===== src/rtl/bcd3_to_bin_seq.sv =====
// rtl/bcd3_to_bin_seq.sv - signed NDIG-digit BCD to two's-complement binary, one digit per clock
module bcd3_to_bin_seq #(
   parameter int NDIG = 3,
   parameter int W    = 11
) (
   input  logic                clk,
   input  logic                rst_n,
   input  logic                start,
   input  logic [4*NDIG-1:0]   BCD_IN,
   input  logic                sign_in,
   output logic signed [W-1:0] BIN_OUT,
   output logic                err,
   output logic                busy,
   output logic                done
);

   localparam int CW = (NDIG > 1) ? $clog2(NDIG) : 1;

   typedef enum logic [1:0] {IDLE, CONV, FIX, DONE} state_t;

   state_t            state_q;
   logic [4*NDIG-1:0] bcd_q;
   logic              sign_q;
   logic              bad_q;
   logic [W-2:0]      acc_q;
   logic [CW-1:0]     cnt_q;
   logic [W-1:0]      bin_q;
   logic              err_q;
   logic              done_q;

   logic              bad_digit;
   logic [3:0]        digit;
   logic [W-2:0]      acc_d;
   logic [W-1:0]      mag_ext;

   always_comb begin
      bad_digit = 1'b0;
      for (int i = 0; i < NDIG; i++) begin
         if (BCD_IN[4*i +: 4] > 4'd9) begin
            bad_digit = 1'b1;
         end
      end
   end

   // acc*10 as shift-add; W-1 bits always holds 10^NDIG-1
   always_comb begin
      digit   = bcd_q[4*int'(cnt_q) +: 4];
      acc_d   = (acc_q << 3) + (acc_q << 1) + {{(W-5){1'b0}}, digit};
      mag_ext = {1'b0, acc_q};
   end

   always_ff @(posedge clk or negedge rst_n) begin
      if (!rst_n) begin
         state_q <= IDLE;
         bcd_q   <= '0;
         sign_q  <= 1'b0;
         bad_q   <= 1'b0;
         acc_q   <= '0;
         cnt_q   <= '0;
         bin_q   <= '0;
         err_q   <= 1'b0;
         done_q  <= 1'b0;
      end else begin
         case (state_q)
            IDLE: begin
               if (start) begin
                  bcd_q  <= BCD_IN;
                  sign_q <= sign_in;
                  acc_q  <= '0;
                  cnt_q  <= CW'(NDIG - 1);
                  bad_q  <= bad_digit;
                  // invalid requests route through FIX so done lands one cycle after acceptance
                  if (bad_digit) begin
                     err_q   <= 1'b1;
                     bin_q   <= '0;
                     state_q <= FIX;
                  end else begin
                     state_q <= CONV;
                  end
               end
            end
            CONV: begin
               acc_q <= acc_d;
               if (cnt_q == '0) begin
                  state_q <= FIX;
               end else begin
                  cnt_q <= cnt_q - 1'b1;
               end
            end
            FIX: begin
               if (!bad_q) begin
                  bin_q <= sign_q ? (~mag_ext + 1'b1) : mag_ext;
                  err_q <= 1'b0;
               end
               done_q  <= 1'b1;
               state_q <= DONE;
            end
            DONE: begin
               done_q  <= 1'b0;
               state_q <= IDLE;
            end
            default: begin
               done_q  <= 1'b0;
               state_q <= IDLE;
            end
         endcase
      end
   end

   assign BIN_OUT = bin_q;
   assign err     = err_q;
   assign done    = done_q;
   assign busy    = (state_q != IDLE);

endmodule

===== config.mk =====
export PLATFORM = asap7
export DESIGN_NAME = bcd3_to_bin_seq
export DESIGN_NICKNAME = d
export VERILOG_FILES = /design/src/rtl/bcd3_to_bin_seq.sv
export SDC_FILE = /design/constraint.sdc
export NUM_CORES = 1
export LEC_CHECK = 0
export ABC_AREA = 1
export BUFFER_PORTS_ARGS = -buffer_cell BUFx3_ASAP7_75t_R
export CAP_MARGIN = 20
export CORE_MARGIN = 2
export CORE_UTILIZATION = 64
export CORNER = BC
export CTS_CLUSTER_SIZE = 10
export DETAILED_ROUTE_END_ITERATION = 12
export MAX_ROUTING_LAYER = M5
export PLACE_DENSITY = 0.93
export SLEW_MARGIN = 20
export SYNTH_ARGS = -nofsm -noshare
export SYNTH_HDL_FRONTEND = slang
export SYNTH_SLANG_ARGS = --single-unit

===== constraint.sdc =====
# times in ps, capacitances in fF
create_clock -name clk -period 390 [get_ports clk]
set_input_delay 0 -clock clk [delete_from_list [all_inputs] [get_ports clk]]
set_output_delay 0 -clock clk [all_outputs]
set_load 0.5 [all_outputs]

# Yosys cells after proc, flatten, opt, wreduce, memory -nomap -nowiden
# Cells that the tools add are included.
[word_totals]
input_bits = 16
wordCells = 59
regBits = 41
[op_classes]
n_reduce_logical = 11
n_addsub = 4
shifts = 1
eq_ne = 8
mux = 22
magnitude_cmp = 3
n_bitwise = 1
[ops]
columns = ["cell", "count"]
rows = [
  ["11-bit 2-to-1 mux", 4],
  ["11-bit case mux with 2 select lines", 1],
  ["10-bit case mux with 2 select lines", 1],
  ["4-bit > comparator (second input constant)", 3],
  ["12-bit by 5-bit indexed part select with 4-bit output", 1],
  ["11-bit by 1-bit adder with 11-bit output (second input constant)", 1],
  ["10-bit inverter with 11-bit output", 1],
  ["10-bit adder", 1],
  ["10-bit by 4-bit adder with 10-bit output", 1],
  ["10-bit 2-to-1 mux", 1],
  ["2-bit 2-to-1 mux", 5],
  ["2-bit inequality test (second input constant)", 5],
  ["2-bit case mux with 4 select lines", 1],
  ["2-bit nonzero test", 4],
  ["1-bit 2-to-1 mux", 6],
  ["2-bit AND reduction", 3],
  ["2-bit equality test (second input constant)", 2],
  ["2-bit logical NOT", 2],
  ["1-bit case mux with 2 select lines", 2],
  ["2-bit case mux with 2 select lines", 1],
  ["4-bit AND reduction", 1],
  ["3-bit AND reduction", 1],
  ["2-bit by 1-bit equality test with 1-bit output (second input constant)", 1],
  ["2-bit by 1-bit subtractor with 2-bit output (second input constant)", 1],
]

# Logic depth before layout (Yosys ltp)
# Gate-level depths: netlist (run 1).
[logic_depth]
word_depth = 7
ltp_mapped = 14
depth_no_buf = 13

# Worst setup path after synthesis (run 1)
# No wires, ideal clock.
[synth_path]
path_type = "reg2reg"
startpoint = "register cnt_q[0]"
endpoint = "register acc_q[6]"
setup_slack_ps = 131.3
arrival_ps = 243.0
stages_incl_launch_ff = 12
required_time_ps = 374.3
path_buffers = 1
setup_time_ps = 15.7
path_cell_list = "DFFASRHQNx1 BUFx12f INVx11 NOR2x2 AO32x1 FAx1 INVx1 FAx1 INVx1 AOI21x1 XOR2x2 OAI22x1"
[synth_between]
elab_chain_cells = 3
[synth_lines]
columns = ["element", "line_no", "source"]
rows = [
  ["start, declared", "26", "logic [CW-1:0] cnt_q;"],
  ["start signal, assigned", "70", "cnt_q <= CW'(NDIG - 1);"],
  ["start signal, assigned", "87", "cnt_q <= cnt_q - 1'b1;"],
  ["12-bit by 5-bit indexed part select with 4-bit output", "47", "digit = bcd_q[4*int'(cnt_q) +: 4];"],
  ["10-bit by 4-bit adder with 10-bit output", "48", "acc_d = (acc_q << 3) + (acc_q << 1) + {{(W-5){1'b0}}, digit};"],
  ["10-bit case mux with 2 select lines", "64", "case (state_q)"],
  ["end signal, assigned", "58", "acc_q <= '0;"],
  ["end signal, assigned", "69", "acc_q <= '0;"],
  ["end signal, assigned", "83", "acc_q <= acc_d;"],
  ["end, declared", "25", "logic [W-2:0] acc_q;"],
]
# Every way passes these cells.
# A chain may end at the register's enable or synchronous reset.

# Worst setup path in the final report (run 1)
# Same ends and word-level chain as after synthesis.

==> results of run 1 <==
-- kinds of logic (layout without fill, tap and decap cells) --
kind of cell | Yosys count | in the layout
flops | 41 | 41
xor+xnor | 19 | 19
other cells | 1 | 41
buf+inv | 67 | 135
simple gates | 83 | 83
compound gates | 80 | 80
fa+ha+maj | 3 | 3
-- placed cells by master (no fill, tap or decap), types with 8 or more instances in the layout --
master / count
NOR2x1: 37
AND2x2: 8
INVx1: 48
OAI21x1: 16
BUFx2: 49
AO21x1: 30
NAND2x1: 19
BUFx3: 30
XOR2x2: 13
TIEHIx1: 41
DFFASRHQNx1: 41
-- report_power, final --
part | leakage [nW] | switching (mW) | internal (mW)
logic | 19.4 | 0.344 | 0.339
registers | 4.53 | 0.0986 | 0.250
clock network | 0.413 | 0.0490 | 0.0322
-- layout make-up --
class	count	area, µm²
Tie cell	41	1.79
Timing Repair Buffer	73	5.76
Multi-Input combinational cell	185	20.3
Clock buffer	7	0.612
Sequential cell	41	15.5
Tap cell	56	1.63
Fill cell	265	11.0
Inverter	55	2.64
-- worst min-delay path: cells and delay by family --
kind                   cells  cell delay, ps
buffers and inverters      3              73
-- registers in the layout, indices dropped and copies added, names as in the netlist --
signal   cells
bcd_q       12
BIN_OUT     11
acc_q       10
cnt_q        2
state_q      2
bad_q        1
done         1
err          1
sign_q       1
-- path summary, 6_finish.rpt --
kind                                            from              endpoint  slack [ps]  cells after the start
worst min-delay path                           rst_n      done$_DFFE_PN0P_           2                      3
worst max register to register  cnt_q[0]$_DFFE_PN0P_  acc_q[6]$_DFFE_PN0P_          80                     10
worst min register to register       err$_DFFE_PN0P_       err$_DFFE_PN0P_          38                      1
worst max-delay path            cnt_q[0]$_DFFE_PN0P_  acc_q[6]$_DFFE_PN0P_          80                     10
min in group clk                           BCD_IN[4]  bcd_q[4]$_DFFE_PN0P_           6                      5
max in group asynchronous                      rst_n  acc_q[7]$_DFFE_PN0P_         359                      3
-- layer usage --
metal	part of all wire, %	up-vias
M7	0	-
M6	0	0
M5	3.3	0
M4	12	26
M3	53	211
M2	32	1566
M1	-	1101
-- metrics by stage --
step | utilization [%] | std cells | cell area (µm²)
after CTS | 81.5 | 458 | 48.2
final | 81.5 | 458 | 48.2
after detailed placement | 75.1 | 408 | 44.5
after global placement | 75.1 | 408 | 44.5
after floorplan | - | 334 | 41.8
after global routing | 81.5 | 458 | 48.2
-- what timing repair did --
| item | in CTS | in global routing |
|---|---|---|
| endpoints found under the hold margin | 61 | 0 |
| resized for setup | 0 | 0 |
| hold buffers | 43 | 0 |
| endpoints found under the setup margin | 0 | 0 |
| setup buffers | 0 | 0 |
==> flow_summary.json, run 1 <==
{
  "grt_first_pass_wirelength_um": 1300,
  "p_leak_nw": 24.3,
  "hold_viol_final": 0,
  "layout_min_cycle_time_ps": 310,
  "grt_max_degree": 42,
  "cts_tree": "built",
  "path_buf_inv": 3,
  "drt-m2-wl_um": 250,
  "crit_fanout": 9,
  "initial_utilization_pct": 67.6,
  "status": "completed",
  "nets": 421,
  "setup_tns_ps": 0,
  "clockBufferDepth": 2,
  "synth_top_area_cell": "DFFASRHQNx1",
  "post-place-ws_ps": 88.4,
  "grt_util_m3_pct": 15.4,
  "synth_common_cells": "INVx1 (48), DFFASRHQNx1 (41), NOR2x1 (37)",
  "yosysMostFrequentCell": "INVx1",
  "clock_skew_ps": 3.86,
  "cp_top_family": "flip-flops",
  "cp-start-kind": "register",
  "fmax_ghz": 3.23,
  "drt_first_iter_violations": 124,
  "dr_wl_m4_um": 94,
  "cp.required_ps": 415,
  "grtUsageTotal_pct": 9.18,
  "drtAntennaViolNets": 0,
  "ys_warn_count": 1,
  "synth_adder_area_share_pct": 1.53,
  "clkLatencyLatePin_ps": 39,
  "vdd_drop_max_mv": 5.15,
  "grt-busiest-layer": "M3",
  "root_buffer": "BUFx2",
  "slew_viol_final": 0,
  "worst_slack_ps": 80.2,
  "core_um2": 59.2,
  "hpwl_um": 557,
  "row_count": 28,
  "vias": 2904,
  "synth_area_leaders": "DFFASRHQNx1 (39%), NOR2x1 (8.1%), AO21x1 (6.6%)",
  "area_growth_pct": 20.5,
  "syn_avg_cell_area_um2": 0.136,
  "cp_slowest_cell": "DFFASRHQNx1",
  "drt-wirelength-per-cell_um": 1.71,
  "diodes": 0,
  "min_period_over_period_pct": 79.4,
  "drive_gt1_share_pct": 30.3,
  "use_m4_pct": 1.98,
  "slew_headroom_pct": 59.2,
  "cts_buffers": 5,
  "cap_violations": 0,
  "crit_path_max_incr_delay_ps": 86,
  "powerDensity_mw_per_mm2": 23100,
  "synth_cell_types": 35,
  "synth-simple-area-share_pct": 19.4,
  "io_buffers": 29,
  "fin_hold_ws_ps": 1.60,
  "place_congestion": 0.617,
  "ys_seq_elements": 41,
  "synth_compound_area_share_pct": 21.9,
  "clk_pin_slew_worst_paths_ps": 27,
  "finalSetupViolCount": 0,
  "cts_htree_levels": 2,
  "clock_sinks": 41,
  "total_power_mw": 1.11,
  "worst_slew_pin_slew_ps": 131,
  "cp.arrival_ps": 335,
  "cp_cell_sequence": "INVx11 > NOR2x2 > AO32x1 > FAx1 > INVx1 > FAx1 > INVx1 > AOI21x1 > XOR2x2 > OAI22x1",
  "first_pass_iters": 2,
  "synth-seq-area-share_pct": 38.8,
  "synth-main-ff-cell": "DFFASRHQNx1",
  "vias_per_cell": 6.34,
  "syn_area_um2": 40.0,
  "drc": 0,
  "async_reset_ff_share_pct": 100,
  "synth_comb_area_leader": "compound AO/OA/AOI/OAI gates",
  "first_global_vias": 2792,
  "die_x_um": 11.9,
  "holdCritPathClass": "in -> async",
  "syn_inst": 294,
  "top_level_ports": 30,
  "critical_path_class": "reg -> reg",
  "die-area_um2": 142,
  "rsz0062_at_grt": "false",
  "grt-ovfl-total": 0,
  "synthXorXnorAreaFrac_pct": 7.72,
  "cp-end-kind": "register",
  "routed-wl-m3_um": 412,
  "m2_usage_pct": 14.6,
  "die_y_um": 11.9,
  "drt_wl_total_um": 783,
  "synth.top_cell.area_share_pct": 38.8
}
(Power assumes the default switching activity.)
==> run 2: changes to the inputs <==
Settings changed: CORE_UTILIZATION 64 to 60, PLACE_DENSITY 0.93 to 0.88.
Clock period 390 ps to 314 ps, I/O delays scaled along.
==> run 2 against run 1 <==
  * The run now ends with hold timing unresolved
  * Core utilization fell by 4.4 points
  * Total power rose by 28%
  * Flip-flop and latch count did not move
  * Clock skew rose by 0.55 ps
  * Fmax rose by 4.9%
  * Largest power group unchanged
  * Highest routed layer unchanged
==> flow_summary.json, run 2 (synthesized netlist as in run 1, its figures left out) <==
{
  "power_frac_comb_pct": 61.6,
  "hold_viol_final": 5,
  "clock_sinks": 41,
  "fmax_ghz": 3.38,
  "design_area_um2": 48.9,
  "grt_max_degree": 42,
  "die_x_um": 12.2,
  "top_level_ports": 30,
  "place_area_um2": 44.9,
  "root_buffer": "BUFx2",
  "grt-ovfl-total": 0,
  "drt_first_iter_violations": 80,
  "drt_wl_total_um": 761,
  "drive_gt1_share_pct": 31.2,
  "violations": "hold timing",
  "switching_share_pct": 43.5,
  "drtAntennaViolNets": 0,
  "cts_htree_levels": 2,
  "core_um2": 63.4,
  "grtUsageTotal_pct": 8.77,
  "r2r-start": "cnt_q[0]$_DFFE_PN0P_",
  "grt_first_pass_wirelength_um": 1330,
  "cp-start-kind": "register",
  "vias_per_cell": 6.14,
  "cts_setup_buffers": 0,
  "min_period_over_period_pct": 94.1,
  "cp.arrival_ps": 322,
  "clockBufferDepth": 2,
  "slew_headroom_pct": 58.7,
  "internal_power_mw": 0.803,
  "post-place-ws_ps": 27.6,
  "clk_pin_slew_worst_paths_ps": 29,
  "critical_path_class": "reg -> reg",
  "drc": 0,
  "cap_violations": 0,
  "clkLatencyLatePin_ps": 42,
  "fin_hold_ws_ps": -0.321,
  "nets": 425,
  "area_growth_pct": 22.2,
  "vdd_drop_max_mv": 6.33,
  "power_frac_seq_pct": 29.3,
  "rr_endpoint": "acc_q[6]$_DFFE_PN0P_",
  "worst-r2r-cell-count": 10,
  "regMostFlops": "bcd_q",
  "worst_slew_pin_slew_ps": 132,
  "die_y_um": 12.2,
  "cts_buffers": 5,
  "p_switching_mw": 0.618,
  "holdCritPathClass": "in -> async",
  "initial_utilization_pct": 63.1,
  "cts_tree": "built",
  "setup_tns_ps": 0,
  "powerDensity_mw_per_mm2": 29100,
  "largest_reg_flops": 12,
  "p_leak_nw": 24.9,
  "first_global_vias": 2814,
  "worst_slack_ps": 18.6,
  "die-area_um2": 148,
  "layout_common_cells": "INVx1 (48), BUFx2 (48), DFFASRHQNx1 (41), TIEHIx1 (41), NOR2x1 (37)",
  "rsz0062_at_grt": "false",
  "status": "complete, but fails checks",
  "rrSetupSlack_ps": 19,
  "drt-wirelength-per-cell_um": 1.64,
  "utilization_pct": 77.1,
  "slew_viol_final": 0,
  "layout_min_cycle_time_ps": 295,
  "hpwl_um": 534,
  "row_count": 29,
  "vias": 2853,
  "cp.required_ps": 341,
  "p_clk_share_pct": 9.1,
  "place_congestion": 0.615,
  "first_pass_iters": 4,
  "io_buffers": 29,
  "crit_fanout": 5,
  "cp-end-kind": "register",
  "clock_skew_ps": 4.42,
  "finalSetupViolCount": 0,
  "diodes": 0
}
[run 2: power groups by stage]
stage               clock, mW  sequential, mW  combinational [mW]
floorplan                   0           0.380               0.770
global placement            0           0.418               0.809
detailed placement          0           0.420               0.819
CTS                     0.131           0.414               0.867
global route            0.136           0.423               0.917
finish                  0.129           0.416               0.875
[run 2: critical path: stages, from the launching register on]
cell and delay, ps:
DFFASRHQNx1 75, BUFx3 30, NAND2x1 8, AO32x1 22
FAx1 39, INVx1 17, FAx1 30, INVx1 18
AOI21x1 11, XOR2x2 21, OAI22x1 8
[run 2: final cells by class]
cell class | instances | area (µm²)
Clock buffer | 7 | 0.773
Clock inverter | 1 | 0.102
Fill cell | 290 | 14.5
Inverter | 55 | 2.64
Multi-Input combinational cell | 185 | 20.3
Sequential cell | 41 | 15.5
Tap cell | 58 | 1.69
Tie cell | 41 | 1.79
Timing Repair Buffer | 77 | 6.11
[run 2: worst max path at each step]
| stage | slack (ps) | cells past startpoint | startpoint | to |
|---|---|---|---|---|
| finish | 19 | 10 | cnt_q[0]$_DFFE_PN0P_ | acc_q[6]$_DFFE_PN0P_ |
| global route | 9 | 10 | cnt_q[0]$_DFFE_PN0P_ | acc_q[6]$_DFFE_PN0P_ |
| CTS | 20 | 10 | cnt_q[0]$_DFFE_PN0P_ | acc_q[6]$_DFFE_PN0P_ |
| detailed placement | 28 | 10 | cnt_q[0]$_DFFE_PN0P_ | acc_q[6]$_DFFE_PN0P_ |
| global placement | 32 | 10 | cnt_q[0]$_DFFE_PN0P_ | acc_q[6]$_DFFE_PN0P_ |
| floorplan | 55 | 11 | cnt_q[0]$_DFFE_PN0P_ | acc_q[6]$_DFFE_PN0P_ |
[run 2: layer usage]
metal / vias to the layer above / routed length (µm) / GRT usage (%)
M1: 1110 / - / -
M2: 1555 / 260 / 13.9
M3: 171 / 400 / 14.6
M4: 17 / 78 / 2.16
M5: 0 / 22 / 1.84
M6: 0 / 0 / -
M7: - / 0 / -
[run 2: stage by stage]
step	hold slack, ps	power [mW]	cells
2_1_floorplan	-16.9	1.15	334
3_3_place_gp	13.9	1.23	414
3_5_place_dp	14.1	1.24	414
4_1_cts	2.20	1.41	465
5_1_grt	1.15	1.48	465
6_report	-0.321	1.42	465
[run 2: repair_timing]
| item | in CTS | in global routing |
|---|---|---|
| hold buffers | 43 | 0 |
| gates resized for setup | 0 | 0 |
| hold endpoints to repair | 61 | 0 |
==> run 3: changes to the inputs <==
Settings changed: BUFFER_PORTS_ARGS -buffer_cell BUFx3_ASAP7_75t_R to not set, CORE_UTILIZATION 60 to 63, DONT_BUFFER_PORTS set to 1, PLACE_DENSITY 0.88 to 0.87.
==> run 3 against run 2 <==
  * The flow now finishes without violations
  * Hold slack better by 2.0 ps
  * Non-clock buffer count down 13
  * Clock power down 23%
  * Sequential power about the same
  * Combinational power down 4.2%
  * Core utilization up 2.1 points
  * Critical path type unchanged
==> flow_summary.json, run 3 (synthesized netlist as in run 1, its figures left out) <==
{
  "status": "completed",
  "fill_cells": 256,
  "cts_hold_buf": 59,
  "drt-wirelength-per-cell_um": 1.71,
  "crit_fanout": 8,
  "finalSetupViolCount": 0,
  "layout_common_cells": "BUFx2 (65), INVx1 (48), DFFASRHQNx1 (41), TIEHIx1 (41), NOR2x1 (37)",
  "powerDensity_mw_per_mm2": 28600,
  "top_level_ports": 30,
  "critical_path_class": "reg -> reg",
  "initial_utilization_pct": 67.1,
  "first_pass_iters": 4,
  "clk_pin_slew_worst_paths_ps": 26,
  "grtUsageTotal_pct": 8.69,
  "drt_first_iter_violations": 54,
  "nets": 412,
  "grt_max_degree": 42,
  "grt-ovfl-total": 0,
  "worst-r2r-cell-count": 10,
  "holdCritPathClass": "in -> reg",
  "place_congestion": 0.596,
  "routed-wl-m3_um": 403,
  "worst_slew_pin_slew_ps": 133,
  "die_y_um": 12.0,
  "clkLatencyLatePin_ps": 39,
  "startpoint": "cnt_q[0]$_DFFE_PN0P_",
  "cts_buffers": 5,
  "die-area_um2": 143,
  "grt_first_pass_wirelength_um": 1280,
  "largest_reg_flops": 12,
  "core_um2": 59.6,
  "regMostFlops": "bcd_q",
  "vias_per_cell": 6.14,
  "die_x_um": 12.0,
  "cp.arrival_ps": 312,
  "clock_skew_ps": 4.13,
  "hold_viol_final": 0,
  "place_area_um2": 42.3,
  "design_area_um2": 47.2,
  "dr_wl_m4_um": 79,
  "first_global_vias": 2748,
  "clockBufferDepth": 2,
  "drt-m2-wl_um": 260,
  "fmax_ghz": 3.48,
  "cts_htree_levels": 2,
  "cts_setup_buffers": 0,
  "layout_min_cycle_time_ps": 287,
  "cts_resized": 0,
  "drc": 0,
  "cp.required_ps": 339,
  "vdd_drop_max_mv": 6.02,
  "slew_viol_final": 0,
  "root_buffer": "BUFx2",
  "p_leak_nw": 23.3,
  "clock_sinks": 41,
  "endpoint": "acc_q[6]$_DFFE_PN0P_",
  "area_growth_pct": 18.0,
  "hpwl_um": 534,
  "setup_tns_ps": 0,
  "drt_wl_total_um": 767,
  "cts_tree": "built",
  "rr_endpoint": "acc_q[6]$_DFFE_PN0P_",
  "rsz0062_at_grt": "false",
  "diodes": 0,
  "cp-start-kind": "register",
  "row_count": 28,
  "final_common_cell": "BUFx2",
  "slew_headroom_pct": 58.5,
  "io_buffers": 0,
  "r2r-start": "cnt_q[0]$_DFFE_PN0P_",
  "cap_violations": 0,
  "cp-end-kind": "register",
  "rrSetupSlack_ps": 27,
  "vias": 2757,
  "drive_gt1_share_pct": 28.8,
  "drtAntennaViolNets": 0,
  "min_period_over_period_pct": 91.5
}
-- run 3: changes by cell type in the layout (fill, tap and decap cells not counted) --
cell,delta
BUFx3,-29
BUFx2,+17
BUFx12,-1
INVx5,-1
-- run 3: final cells by class --
cell class	count	area [µm²]	share of cell area [%]
multi-input cells	185	20.3	42.9
flip-flops and latches	41	15.5	32.9
repair buffers	64	4.74	10.0
inverters	55	2.64	5.59
tie cells	41	1.79	3.80
well taps	56	1.63	3.46
clock buffers	7	0.612	1.30
-- run 3: critical path, stage by stage (launching register included) --
cell	delay (ps)
DFFASRHQNx1	67
BUFx3	30
NAND2x1	10
AO32x1	22
FAx1	38
INVx1	16
FAx1	30
INVx1	18
AOI21x1	11
XOR2x2	21
OAI22x1	8
-- run 3: worst min-delay path by stage --
stage,from,endpoint,slack (ps),cells past startpoint
finish,start,bad_q$_DFFE_PN0P_,2,3
global route,start,bad_q$_DFFE_PN0P_,4,3
CTS,start,bad_q$_DFFE_PN0P_,2,3
detailed placement,rst_n,err$_DFFE_PN0P_,-16,0
global placement,rst_n,err$_DFFE_PN0P_,-16,0
floorplan,rst_n,BIN_OUT[0]$_DFFE_PN0P_,-17,0
-- run 3: power by group --
part	switching, mW	total (mW)	leakage, nW	internal (mW)
Sequential	0.103	0.414	4.53	0.310
Combinational	0.438	0.838	18.4	0.400
Clock	0.0593	0.0993	0.413	0.0399
-- run 3: per-layer routing --
layer / track usage (%) / part of all wire (%)
M5: 1.84 / 3.3
M7: - / 0
M6: - / 0
M2: 14.0 / 34
M3: 14.5 / 53
M4: 1.76 / 10
-- run 3: through the flow --
stage	util (%)	worst slack, ps	instances	power (mW)	hold WS (ps)
floorplan	-	55.3	334	1.15	-16.9
global placement	71.0	37.6	383	1.17	-15.7
detailed placement	71.0	33.0	383	1.19	-15.6
CTS	79.2	29.5	449	1.34	1.91
global route	79.2	18.0	449	1.40	3.72
finish	79.2	26.8	449	1.35	1.70
